[config.mk]
export PLATFORM = ihp-sg13g2
export DESIGN_NAME = alarm_unit
export DESIGN_NICKNAME = d
export VERILOG_FILES = /design/src/rtl/alarm_unit.sv
export SDC_FILE = /design/constraint.sdc
export NUM_CORES = 1
export LEC_CHECK = 0
export BUFFER_PORTS_ARGS = -buffer_cell sg13g2_buf_2
export CORE_MARGIN = 24
export CORE_UTILIZATION = 35
export DETAILED_ROUTE_END_ITERATION = 8
export PLACE_DENSITY = 0.68
export REMOVE_ABC_BUFFERS = 1
export SLEW_MARGIN = 20
export SYNTH_ARGS = -nofsm -noshare
export SYNTH_HDL_FRONTEND = slang
export SYNTH_SLANG_ARGS = --single-unit
export TNS_END_PERCENT = 1
[constraint.sdc]
create_clock -name clk -period 2.9 [get_ports clk]
set_input_delay 0.435 -clock clk [delete_from_list [all_inputs] [get_ports clk]]
set_output_delay 0.435 -clock clk [all_outputs]
set_load 0.05 [all_outputs]
[src/rtl/alarm_unit.sv]
// Alarm comparator and ring/snooze controller fed by the time-of-day stage.
// Define ALARM_UNIT_SNOOZE_LIMIT_EN to cap snoozes at three per alarm.
module alarm_unit #(
  parameter int unsigned SNOOZE_MINS = 9,
  parameter int unsigned RING_MINS   = 5
) (
  input  logic       clk,
  input  logic       reset,
  input  logic       tick,
  input  logic [3:0] hours,
  input  logic [5:0] mins,
  input  logic       pm,
  input  logic       alarm_on,
  input  logic       alarm_set_en,
  input  logic [3:0] alarm_set_hours,
  input  logic [5:0] alarm_set_mins,
  input  logic       alarm_set_pm,
  input  logic       snooze,
  input  logic       dismiss,
  output logic       ring,
  output logic       snoozing,
  output logic [3:0] alarm_hours,
  output logic [5:0] alarm_mins,
  output logic       alarm_pm
);

  typedef enum logic [1:0] {
    IDLE,
    RINGING,
    SNOOZE
  } state_t;

  state_t     state_q, state_d;
  logic [3:0] ring_cnt_q, ring_cnt_d;
  logic [3:0] snz_cnt_q, snz_cnt_d;
  logic       tick_q;
  logic [3:0] al_hours_q;
  logic [5:0] al_mins_q;
  logic       al_pm_q;
  logic       match;
  logic       trigger;
  logic       snz_ok;

  // Delayed tick: only a minute rollover, never a set, can raise trigger
  assign match   = (hours == al_hours_q) &&
                   (mins == al_mins_q) &&
                   (pm == al_pm_q);
  assign trigger = match & tick_q;

`ifdef ALARM_UNIT_SNOOZE_LIMIT_EN
  logic [1:0] scnt_q, scnt_d;
  logic       snz_inc;

  assign snz_ok = (scnt_q != 2'd3);

  always_comb begin
    scnt_d = scnt_q;
    if (state_d == IDLE) begin
      scnt_d = 2'd0;
    end else if (snz_inc) begin
      scnt_d = scnt_q + 2'd1;
    end
  end

  always_ff @(posedge clk or negedge reset) begin
    if (!reset) begin
      scnt_q <= 2'd0;
    end else begin
      scnt_q <= scnt_d;
    end
  end
`else
  assign snz_ok = 1'b1;
`endif

  always_comb begin
    state_d    = state_q;
    ring_cnt_d = ring_cnt_q;
    snz_cnt_d  = snz_cnt_q;
`ifdef ALARM_UNIT_SNOOZE_LIMIT_EN
    snz_inc    = 1'b0;
`endif
    if (!alarm_on) begin
      state_d = IDLE;
    end else begin
      case (state_q)
        IDLE: begin
          if (trigger) begin
            state_d    = RINGING;
            ring_cnt_d = 4'(RING_MINS);
          end
        end
        RINGING: begin
          if (dismiss) begin
            state_d = IDLE;
          end else if (snooze && snz_ok) begin
            state_d   = SNOOZE;
            snz_cnt_d = 4'(SNOOZE_MINS);
`ifdef ALARM_UNIT_SNOOZE_LIMIT_EN
            snz_inc   = 1'b1;
`endif
          end else if (tick) begin
            if (ring_cnt_q <= 4'd1) begin
              state_d = IDLE;
            end else begin
              ring_cnt_d = ring_cnt_q - 4'd1;
            end
          end
        end
        SNOOZE: begin
          if (dismiss) begin
            state_d = IDLE;
          end else if (tick) begin
            if (snz_cnt_q <= 4'd1) begin
              state_d    = RINGING;
              ring_cnt_d = 4'(RING_MINS);
            end else begin
              snz_cnt_d = snz_cnt_q - 4'd1;
            end
          end
        end
        default: state_d = IDLE;
      endcase
    end
  end

  always_ff @(posedge clk or negedge reset) begin
    if (!reset) begin
      state_q    <= IDLE;
      ring_cnt_q <= 4'd0;
      snz_cnt_q  <= 4'd0;
      tick_q     <= 1'b0;
      al_hours_q <= 4'd12;
      al_mins_q  <= 6'd0;
      al_pm_q    <= 1'b0;
    end else begin
      state_q    <= state_d;
      ring_cnt_q <= ring_cnt_d;
      snz_cnt_q  <= snz_cnt_d;
      tick_q     <= tick;
      if (alarm_set_en) begin
        al_hours_q <= alarm_set_hours;
        al_mins_q  <= alarm_set_mins;
        al_pm_q    <= alarm_set_pm;
      end
    end
  end

  assign ring        = (state_q == RINGING);
  assign snoozing    = (state_q == SNOOZE);
  assign alarm_hours = al_hours_q;
  assign alarm_mins  = al_mins_q;
  assign alarm_pm    = al_pm_q;

endmodule

==> impl_metrics.env, run 1 <==
export IMPL_syn_area_per_cell_sq_um=17.52
export IMPL_hold_path_startpoint="ring_cnt_q[3]$_DFFE_PN0P_"
export IMPL_grtUsageTotal=0.04085
export IMPL_synth_flop_cell="dfrbpq_1"
export IMPL_die_height_microns=126.5
export IMPL_path_clk_slew_ps=50
export IMPL_grt_pass1_wl_microns=7207
export IMPL_grt_pass1_vias=1124
export IMPL_instances_no_fill=173
export IMPL_fmaxAchievable_mhz=707.4
export IMPL_worst_setup_path_start_kind="register"
export IMPL_antenna_found_initial=0
export IMPL_synth_cell_types=26
export IMPL_drt_initial_drc_count=55
export IMPL_yosysSeqAreaShare=0.5000
export IMPL_synthTopCellsByArea="dfrbpq_1 50%, mux2_1 9.3%, xnor2_1 6.1%"
export IMPL_timing_setup_tns_ps=0
export IMPL_floorplan_die_width_microns=126.5
export IMPL_drt_drc_violations_left=0
export IMPL_hold_ws_ps=280.8
export IMPL_area_growth_pct=21.80
export IMPL_first_pass_iters=4
export IMPL_worstPathRequired_ps=2960
export IMPL_portBuffers=41
export IMPL_gp_congestion=0.6024
export IMPL_fin_ws_ps=1486
export IMPL_cts_tree="built"
export IMPL_layout_drive_gt1_share=0.2890
export IMPL_wl_per_cell_microns=26.80
export IMPL_cp_arrival_ps=1480
export IMPL_final_nets=202
export IMPL_vias=1065
export IMPL_synth_area_sq_um=2156
export IMPL_finalHoldViolCount=0
export IMPL_wirelength_microns=4637
export IMPL_r2r_start="state_q[1]$_DFFE_PN0P_"
export IMPL_setup_viol=0
export IMPL_hold_path_class="reg2reg"
export IMPL_worstSetupPathType="reg2reg"
export IMPL_clock_sinks=22
export IMPL_tightest_slew_ps=338.9
export IMPL_cts_resized=0
export IMPL_preCtsSetupSlack_ps=1468
export IMPL_synth_top_area_frac=0.5000
export IMPL_overflow=0
export IMPL_synth_cells=123
export IMPL_start_util=0.3644
export IMPL_period_minus_slack_ps=1414
export IMPL_status="completed"
export IMPL_taps=0
export IMPL_rsz0062_at_grt="false"
export IMPL_rr_endpoint="snz_cnt_q[2]$_DFFE_PN0P_"
export IMPL_r2r_slack_ps=1490
export IMPL_crit_path_end="snz_cnt_q[2]$_DFFE_PN0P_"
export IMPL_cts_root_buffer="buf_4"
export IMPL_slew_headroom=0.8648
export IMPL_ant_nets=0
export IMPL_clock_skew_ps=5.404
export IMPL_rows=20
export IMPL_placed_cells=166
export IMPL_ys_ff_latch=22
export IMPL_io_pins=42
export IMPL_startpoint="state_q[1]$_DFFE_PN0P_"
export IMPL_core_area_sq_um=5915
export IMPL_fanout_violations=0
export IMPL_grt_max_degree=9
export IMPL_dpl_hpwl_microns=3867
export IMPL_hold_buffers=0
export IMPL_powerDensity_nw_per_um2=313.9
export IMPL_n_antenna_cell=0
export IMPL_final_core_util=0.4439
export IMPL_yosysWarnings=1
export IMPL_cts_setup_buffers=0
export IMPL_metal4WireLength_microns=120
export IMPL_wl_metal3_microns=2342
export IMPL_dieArea_sq_um=16000
export IMPL_p_leak_uw=0.2219
export IMPL_drv_slew=0
export IMPL_r2r_cells=6
export IMPL_drv_cap=0
export IMPL_wl_metal2_microns=2174
export IMPL_cts_htree_levels=2
export IMPL_period_share=0.4875
export IMPL_synth_area_leader_cell="dfrbpq_1"
export IMPL_clock_path_buffers=2
export IMPL_synthTopCellsByCount="22 x dfrbpq_1, 12 x o21ai_1, 11 x mux2_1"
export IMPL_routed_via_density=6.156
export IMPL_insertion_delay_ps=190
export IMPL_peakVddDrop_uv=1284
export IMPL_crit_path_end_kind="register"
export IMPL_synth_most_common_cell="dfrbpq_1"
export IMPL_critPathMaxFanout=8
export IMPL_cts_buffers=5
worst max-delay path: stages (launching register included):
cell      delay [ps]
dfrbpq_1         280
nand2b_2         150
inv_2             70
a22oi_1          130
nand4_1          310
or4_1            250
o21ai_1           90
area by class of cell:
type | count | area [sq um]
clock buffer | 5 | 72.58
multi-input combinational | 87 | 994.3
clock inverter | 2 | 10.89
fill | 342 | 3290
timing repair buffer | 45 | 401.0
inverter | 12 | 68.95
sequential | 22 | 1078
power breakdown:
part	internal [uW]	switching, uW	total [uW]
combinational	76.1	103	179
sequential	477	34.5	511
clock	65.6	68.4	134
total	618	206	824
cell usage in the layout (no fill, tap or decap), types with 3 or more instances in the layout:
| master | n |
|---|---|
| or3_1 | 3 |
| nand3_1 | 3 |
| nor2_1 | 7 |
| nand4_1 | 5 |
| nand2_1 | 5 |
| buf_1 | 4 |
| a22oi_1 | 3 |
| buf_2 | 41 |
| nand2b_1 | 3 |
| mux2_1 | 11 |
| buf_4 | 5 |
| nor2b_1 | 3 |
| xnor2_1 | 9 |
| nor3_1 | 3 |
| a21oi_1 | 6 |
| dfrbpq_1 | 22 |
| o21ai_1 | 12 |
| inv_1 | 12 |
through the flow:
stage | power (uW) | area [sq um]
final | 824.2 | 2625
after floorplan | 629.4 | 2141
after CTS | 828.9 | 2625
after detailed placement | 693.6 | 2542
after global routing | 863.2 | 2625
after global placement | 684.4 | 2542
worst min-delay path by stage:
stage               cells past startpoint                        end
detailed placement                      2  ring_cnt_q[3]$_DFFE_PN0P_
global route                            2  ring_cnt_q[3]$_DFFE_PN0P_
floorplan                               2  ring_cnt_q[3]$_DFFE_PN0P_
CTS                                     2  ring_cnt_q[3]$_DFFE_PN0P_
global placement                        2  ring_cnt_q[3]$_DFFE_PN0P_
finish                                  2  ring_cnt_q[3]$_DFFE_PN0P_
logic make-up (layout without fill, tap and decap cells):
kind of cell,count (synthesis),count (layout),share of synthesized area
multiplexers,11,11,0.09260
XOR/XNOR,11,11,0.07408
AO/OA/AOI/OAI,24,24,0.1094
flip-flops,22,22,0.5000
AND/OR/NAND/NOR,41,41,0.1852
buffers and inverters,14,64,0.03872
metal layers:
metal | vias to the layer above | GRT usage | share of wire
Metal4 | 0 | 0 | 0.026
Metal3 | 39 | 0.07125 | 0.51
Metal1 | 552 | - | -
Metal2 | 474 | 0.09457 | 0.47
Metal5 | - | 0 | 0
sequential cells by signal (all words and copies together) (netlist names):
signal / cells
alarm_mins: 6
alarm_pm: 1
ring_cnt_q: 4
state_q: 2
tick_q: 1
alarm_hours: 4
snz_cnt_q: 4
No activity file was read; power rests on OpenSTA's default activity.
==> inputs of run 2 (changes only) <==
- ABC_AREA: unset -> 1
- PLACE_DENSITY: 0.68 -> 0.7
- clock period: 2.9 -> 1.24 ns (I/O delays scaled with it)
==> run 2 against run 1 <==
Final cell count grew 19%. Routed wire length shrank 5.6%. Clock-buffer cell count is the same. Global-route usage shrank 0.15 points. Die area grew 1.6%. Largest cell class unchanged. Core utilization grew 0.52 points. Design area grew 2.4%. Maximum frequency grew 36%. Non-clock buffer count grew 1. Critical path type unchanged.
==> impl_metrics.env, run 2 <==
export IMPL_synth_cells=155
export IMPL_dieArea_sq_um=16260
export IMPL_synth_most_common_cell="nand2_1"
export IMPL_drt_initial_drc_count=35
export IMPL_vias=1018
export IMPL_largest_reg_flops=6
export IMPL_switching_share=0.2859
export IMPL_fin_ws_ps=200.4
export IMPL_overflow=0
export IMPL_critPathMaxFanout=5
export IMPL_worst_setup_path_start_kind="register"
export IMPL_clock_path_buffers=2
export IMPL_path_clk_slew_ps=50
export IMPL_portBuffers=41
export IMPL_synth_flop_cell="dfrbpq_1"
export IMPL_period_share=0.8384
export IMPL_yosysWarnings=1
export IMPL_cts_setup_buffers=0
export IMPL_powerDensity_nw_per_um2=807.5
export IMPL_preCtsSetupSlack_ps=182.6
export IMPL_slew_headroom=0.9039
export IMPL_fmaxAchievable_mhz=961.9
export IMPL_ant_nets=0
export IMPL_first_pass_iters=4
export IMPL_cts_root_buffer="buf_4"
export IMPL_comb_power_share=0.278
export IMPL_wirelength_microns=4378
export IMPL_gp_congestion=0.5245
export IMPL_grt_pass1_wl_microns=6768
export IMPL_peakVddDrop_uv=14400
export IMPL_cts_buffers=5
export IMPL_final_nets=235
export IMPL_final_core_util=0.4491
export IMPL_clock_sinks=22
export IMPL_drv_cap=0
export IMPL_grtUsageTotal=0.03940
export IMPL_period_minus_slack_ps=1040
export IMPL_status="completed"
export IMPL_dpl_hpwl_microns=3645
export IMPL_taps=0
export IMPL_multiInputGateArea_sq_um=978.0
export IMPL_final_cell_mix="41 x buf_2, 32 x nand2_1, 22 x inv_1, 22 x dfrbpq_1, 21 x nor2_1"
export IMPL_drv_slew=0
export IMPL_synth_area_leader_cell="dfrbpq_1"
export IMPL_io_pins=42
export IMPL_insertion_delay_ps=190
export IMPL_n_antenna_cell=0
export IMPL_final_common_cell="buf_2"
export IMPL_hold_path_class="in2reg"
export IMPL_p_leak_uw=0.2165
export IMPL_finalHoldViolCount=0
export IMPL_worstPathRequired_ps=1310
export IMPL_fanout_violations=0
export IMPL_yosysSeqAreaShare=0.4873
export IMPL_antenna_found_initial=0
export IMPL_power_frac_seq=0.576
export IMPL_crit_path_end_kind="register"
export IMPL_start_util=0.3694
export IMPL_cp_arrival_ps=1110
export IMPL_ys_ff_latch=22
export IMPL_seq_area_sq_um=1078
export IMPL_cts_tree="built"
export IMPL_worstSetupPathType="reg2reg"
export IMPL_power_frac_clock=0.147
export IMPL_syn_area_per_cell_sq_um=14.27
export IMPL_timing_setup_tns_ps=0
export IMPL_grt_max_degree=9
export IMPL_setup_viol=0
export IMPL_synthTopCellsByArea="dfrbpq_1 49%, nand2_1 11%, nor2_1 6.9%"
export IMPL_hold_ws_ps=97.23
export IMPL_drt_drc_violations_left=0
export IMPL_core_area_sq_um=5988
export IMPL_fillers=380
export IMPL_layout_drive_gt1_share=0.2864
export IMPL_hold_buffers=0
export IMPL_synth_area_sq_um=2212
export IMPL_tightest_slew_ps=240.9
export IMPL_routed_via_density=4.942
export IMPL_p_sw_uw=620.7
export IMPL_synth_cell_types=18
export IMPL_place_area_sq_um=2605
export IMPL_cts_htree_levels=2
export IMPL_grt_pass1_vias=1124
export IMPL_synthTopCellsByCount="32 x nand2_1, 22 x dfrbpq_1, 21 x nor2_1"
export IMPL_area_growth_pct=21.58
export IMPL_die_height_microns=127.5
export IMPL_internal_power_uw=1550
export IMPL_final_area_sq_um=2689
export IMPL_floorplan_die_width_microns=127.5
export IMPL_synth_top_area_frac=0.4873
export IMPL_clock_skew_ps=3.551
export IMPL_rows=20
export IMPL_cts_resized=0
export IMPL_wl_per_cell_microns=21.25
export IMPL_rsz0062_at_grt="false"
## run 2: per-layer routing
| layer | part of all wire | wire, microns | GRT usage | vias up |
|---|---|---|---|---|
| Metal1 | - | - | - | 605 |
| Metal2 | 0.53 | 2327 | 0.09718 | 408 |
| Metal3 | 0.46 | 2008 | 0.06404 | 5 |
| Metal4 | 0.0096 | 42 | 0 | 0 |
| Metal5 | 0 | 0 | 0 | - |
## run 2: power by group through the flow
| stage | logic, uW | clock network [uW] | registers (uW) |
|---|---|---|---|
| floorplan | 405 | 0 | 1290 |
| global placement | 606 | 0 | 1260 |
| detailed placement | 606 | 0 | 1260 |
| CTS | 610 | 329 | 1250 |
| global route | 674 | 354 | 1270 |
| finish | 603 | 319 | 1250 |
## run 2: path summary, 6_finish.rpt
path                                                 from                        end  slack (ps)  depth (start not counted)
min in group asynchronous                           reset   snz_cnt_q[2]$_DFFE_PN0P_         230                          1
max in group asynchronous                           reset     state_q[0]$_DFFE_PN0P_         700                          2
worst min register to register  ring_cnt_q[3]$_DFFE_PN0P_  ring_cnt_q[3]$_DFFE_PN0P_         280                          2
worst max register to register     state_q[1]$_DFFE_PN0P_   snz_cnt_q[1]$_DFFE_PN0P_         200                          9
worst min-delay path                                 tick           tick_q$_DFF_PN0_         100                          1
worst max-delay path               state_q[1]$_DFFE_PN0P_   snz_cnt_q[1]$_DFFE_PN0P_         200                          9
## run 2: per-stage QoR
stage,power [uW],std cells
2_1_floorplan,1694,153
3_3_place_gp,1862,199
3_5_place_dp,1868,199
4_1_cts,2190,206
5_1_grt,2294,206
6_report,2171,206
## run 2: area by class of cell
cell class,instances,share of cell area
sequential,22,0.4008
multi-input combinational,107,0.3637
timing repair buffer,46,0.1518
inverter,24,0.05263
clock buffer,5,0.02699
clock inverter,2,0.004049
## run 2: critical path, stage by stage, from the launching register on
cell and delay (ps):
dfrbpq_1 260, inv_4 50, nor2_2 120, nand2_2 100, a21oi_2 70, nand2_2 90
nor2_1 80, inv_1 50, nand2_1 40, a21oi_1 60
## run 2: kinds of logic after synthesis
| group | share of synthesized area |
|---|---|
| compound gates | 0.09680 |
| xor+xnor | 0.02625 |
| buf+inv | 0.07055 |
| flops | 0.4873 |
| mux | 0.04922 |
| simple gates | 0.2699 |
==> inputs of run 3 (changes only) <==
- ABC_AREA: 1 -> 0
- PLACE_DENSITY: 0.7 -> 0.68
- clock period: 1.24 -> 1 ns (I/O delays scaled with it)
==> run 3 against run 2 <==
The flow now finishes with violations (negative setup slack). Highest routed layer unchanged. Clock skew rose by 2.3 ps. Via count increased by 17%. Clock power rose by 21%. Critical path type unchanged. Maximum frequency fell by 6.7%. Sequential share of layout area shrank 3.3 points. Sequential cell count is the same. Worst setup slack got worse by 310 ps. Combinational power increased by 10%. Routed wire length grew 15%. Final cell count rose by 0.97%. Die area is 1.6% lower. Sequential power is 17% higher. Critical endpoint unchanged. Largest power group unchanged.
==> impl_metrics.env, run 3 (same netlist as run 1, synthesis figures left out) <==
export IMPL_core_area_sq_um=5915
export IMPL_clock_path_buffers=2
export IMPL_drv_slew=0
export IMPL_slew_headroom=0.9089
export IMPL_final_nets=237
export IMPL_p_total_uw=2508
export IMPL_area_growth_pct=37.12
export IMPL_drv_cap=0
export IMPL_final_common_cell="buf_2"
export IMPL_clock_sinks=22
export IMPL_crit_chain="nand2b_2 > inv_4 > o21ai_1 > nand4_1 > buf_2 > buf_1 > nor2b_1 > o21ai_1"
export IMPL_n_antenna_cell=0
export IMPL_fmaxAchievable_mhz=897.4
export IMPL_metal3_usage=0.07710
export IMPL_p_leak_uw=0.2028
export IMPL_period_minus_slack_ps=1114
export IMPL_violations="negative setup slack"
export IMPL_grt_metal2_usage=0.1037
export IMPL_cpMaxStageDelayCell="dfrbpq_2"
export IMPL_start_util=0.3644
export IMPL_rows=20
export IMPL_fin_ws_ps=-114.3
export IMPL_max_stage_delay_ps=200
export IMPL_drt_initial_drc_count=63
export IMPL_overflow=0
export IMPL_layout_drive_gt1_share=0.3077
export IMPL_taps=0
export IMPL_insertion_delay_ps=190
export IMPL_placed_cells=195
export IMPL_ant_nets=0
export IMPL_cts_tree="built"
export IMPL_hold_ws_ps=82.74
export IMPL_status="complete, but fails checks"
export IMPL_use_metal4=0
export IMPL_critPathTopFamily="simple AND/OR/NAND/NOR gates"
export IMPL_wirelength_microns=5016
export IMPL_rsz0062_at_grt="true"
export IMPL_fanout_violations=0
export IMPL_tightest_slew_ps=228.5
export IMPL_critPathMaxFanout=6
export IMPL_worst_setup_path_start_kind="register"
export IMPL_final_area_sq_um=2956
export IMPL_io_pins=42
export IMPL_cp_arrival_ps=1180
export IMPL_instances_no_fill=208
export IMPL_fillers=342
export IMPL_vias=1191
export IMPL_portBuffers=41
export IMPL_cts_htree_levels=2
export IMPL_drt_drc_violations_left=0
export IMPL_worstPathRequired_ps=1070
export IMPL_crit_buf_inv=3
export IMPL_setup_viol=10
export IMPL_grt_pass1_wl_microns=7999
export IMPL_grt_max_degree=9
export IMPL_cts_root_buffer="buf_4"
export IMPL_hold_path_class="in2reg"
export IMPL_floorplan_die_width_microns=126.5
export IMPL_period_share=1.114
export IMPL_cp_common_cell="o21ai_1"
export IMPL_final_cell_mix="45 x buf_2, 33 x buf_1, 17 x dfrbpq_1"
export IMPL_gp_congestion=0.5920
export IMPL_dieArea_sq_um=16000
export IMPL_crit_path_end_kind="register"
export IMPL_antenna_found_initial=0
export IMPL_timing_setup_tns_ps=-600.7
export IMPL_largest_reg_flops=6
export IMPL_peakVddDrop_uv=3751
export IMPL_die_height_microns=126.5
export IMPL_path_clk_slew_ps=50
export IMPL_busiest_layer="Metal2"
export IMPL_place_area_sq_um=2760
export IMPL_worstSetupPathType="reg2reg"
export IMPL_grt_pass1_vias=1246
export IMPL_clock_skew_ps=5.805
export IMPL_powerDensity_nw_per_um2=848.6
export IMPL_grtUsageTotal=0.04450
export IMPL_routed_via_density=5.726
export IMPL_dpl_hpwl_microns=4173
export IMPL_cts_buffers=5
export IMPL_first_pass_iters=4
export IMPL_wl_per_cell_microns=24.12
export IMPL_finalHoldViolCount=0
[run 3: cell types whose count changed in the layout (fill, tap and decap cells not counted), moves of 5 or more]
| cell | previous run | this run |
|---|---|---|
| buf_1 | 5 | 33 |
| dfrbpq_1 | 22 | 17 |
| dfrbpq_2 | 0 | 5 |
| inv_1 | 22 | 12 |
| mux2_1 | 6 | 11 |
| nand2_1 | 32 | 5 |
| nand2_2 | 5 | 0 |
| nand4_1 | 0 | 5 |
| nor2_1 | 21 | 7 |
| xnor2_1 | 4 | 9 |
[run 3: metal layers]
| layer | share of wire | wire length, microns |
|---|---|---|
| Metal2 | 0.49 | 2443 |
| Metal3 | 0.50 | 2492 |
| Metal4 | 0.016 | 79 |
| Metal5 | 0 | 0 |
[run 3: what timing repair did]
item,CTS,global route
hold endpoints to repair,0,0
setup endpoints to repair,10,12
hold buffers,0,0
setup buffers,6,0
cloned,0,0
gates resized for setup,6,9
pin swaps,3,3
[run 3: final cells by class]
class / count / area (sq um) / area share
clock buffer: 5 / 72.58 / 0.02455
clock inverter: 2 / 10.89 / 0.003683
inverter: 12 / 72.58 / 0.02455
multi-input combinational: 87 / 1018 / 0.3444
sequential: 22 / 1087 / 0.3677
timing repair buffer: 80 / 694.9 / 0.2351
[run 3: power breakdown]
group | switching [uW] | internal [uW]
Sequential | 68.1 | 1390
Combinational | 368 | 298
Clock | 196 | 190
[run 3: per-stage QoR]
stage | utilization | setup slack [ps]
after floorplan | - | -325.7
after global routing | 0.4997 | -222.6
final | 0.4997 | -114.3
after CTS | 0.4933 | -53.86
after global placement | 0.4666 | -57.47
after detailed placement | 0.4666 | -101.9
[run 3: worst paths after layout]
path / from / to / slack (ps) / cells after the start
setup / recovery: state_q[0]$_DFFE_PN0P_ / snz_cnt_q[1]$_DFFE_PN0P_ / -110 / 8
hold / removal: tick / tick_q$_DFF_PN0_ / 80 / 1
setup reg to reg: state_q[0]$_DFFE_PN0P_ / snz_cnt_q[1]$_DFFE_PN0P_ / -110 / 8
hold reg to reg: ring_cnt_q[3]$_DFFE_PN0P_ / ring_cnt_q[3]$_DFFE_PN0P_ / 270 / 2
max in group asynchronous: reset / snz_cnt_q[3]$_DFFE_PN0P_ / 540 / 2
min in group asynchronous: reset / state_q[0]$_DFFE_PN0P_ / 200 / 1
[run 3: worst reg2reg max path: cells and delay by family (launching register included)]
family	cells	stage delay [ps]
flip-flops	1	200
buffers and inverters	3	250
AO/OA/AOI/OAI	2	210
AND/OR/NAND/NOR	3	320
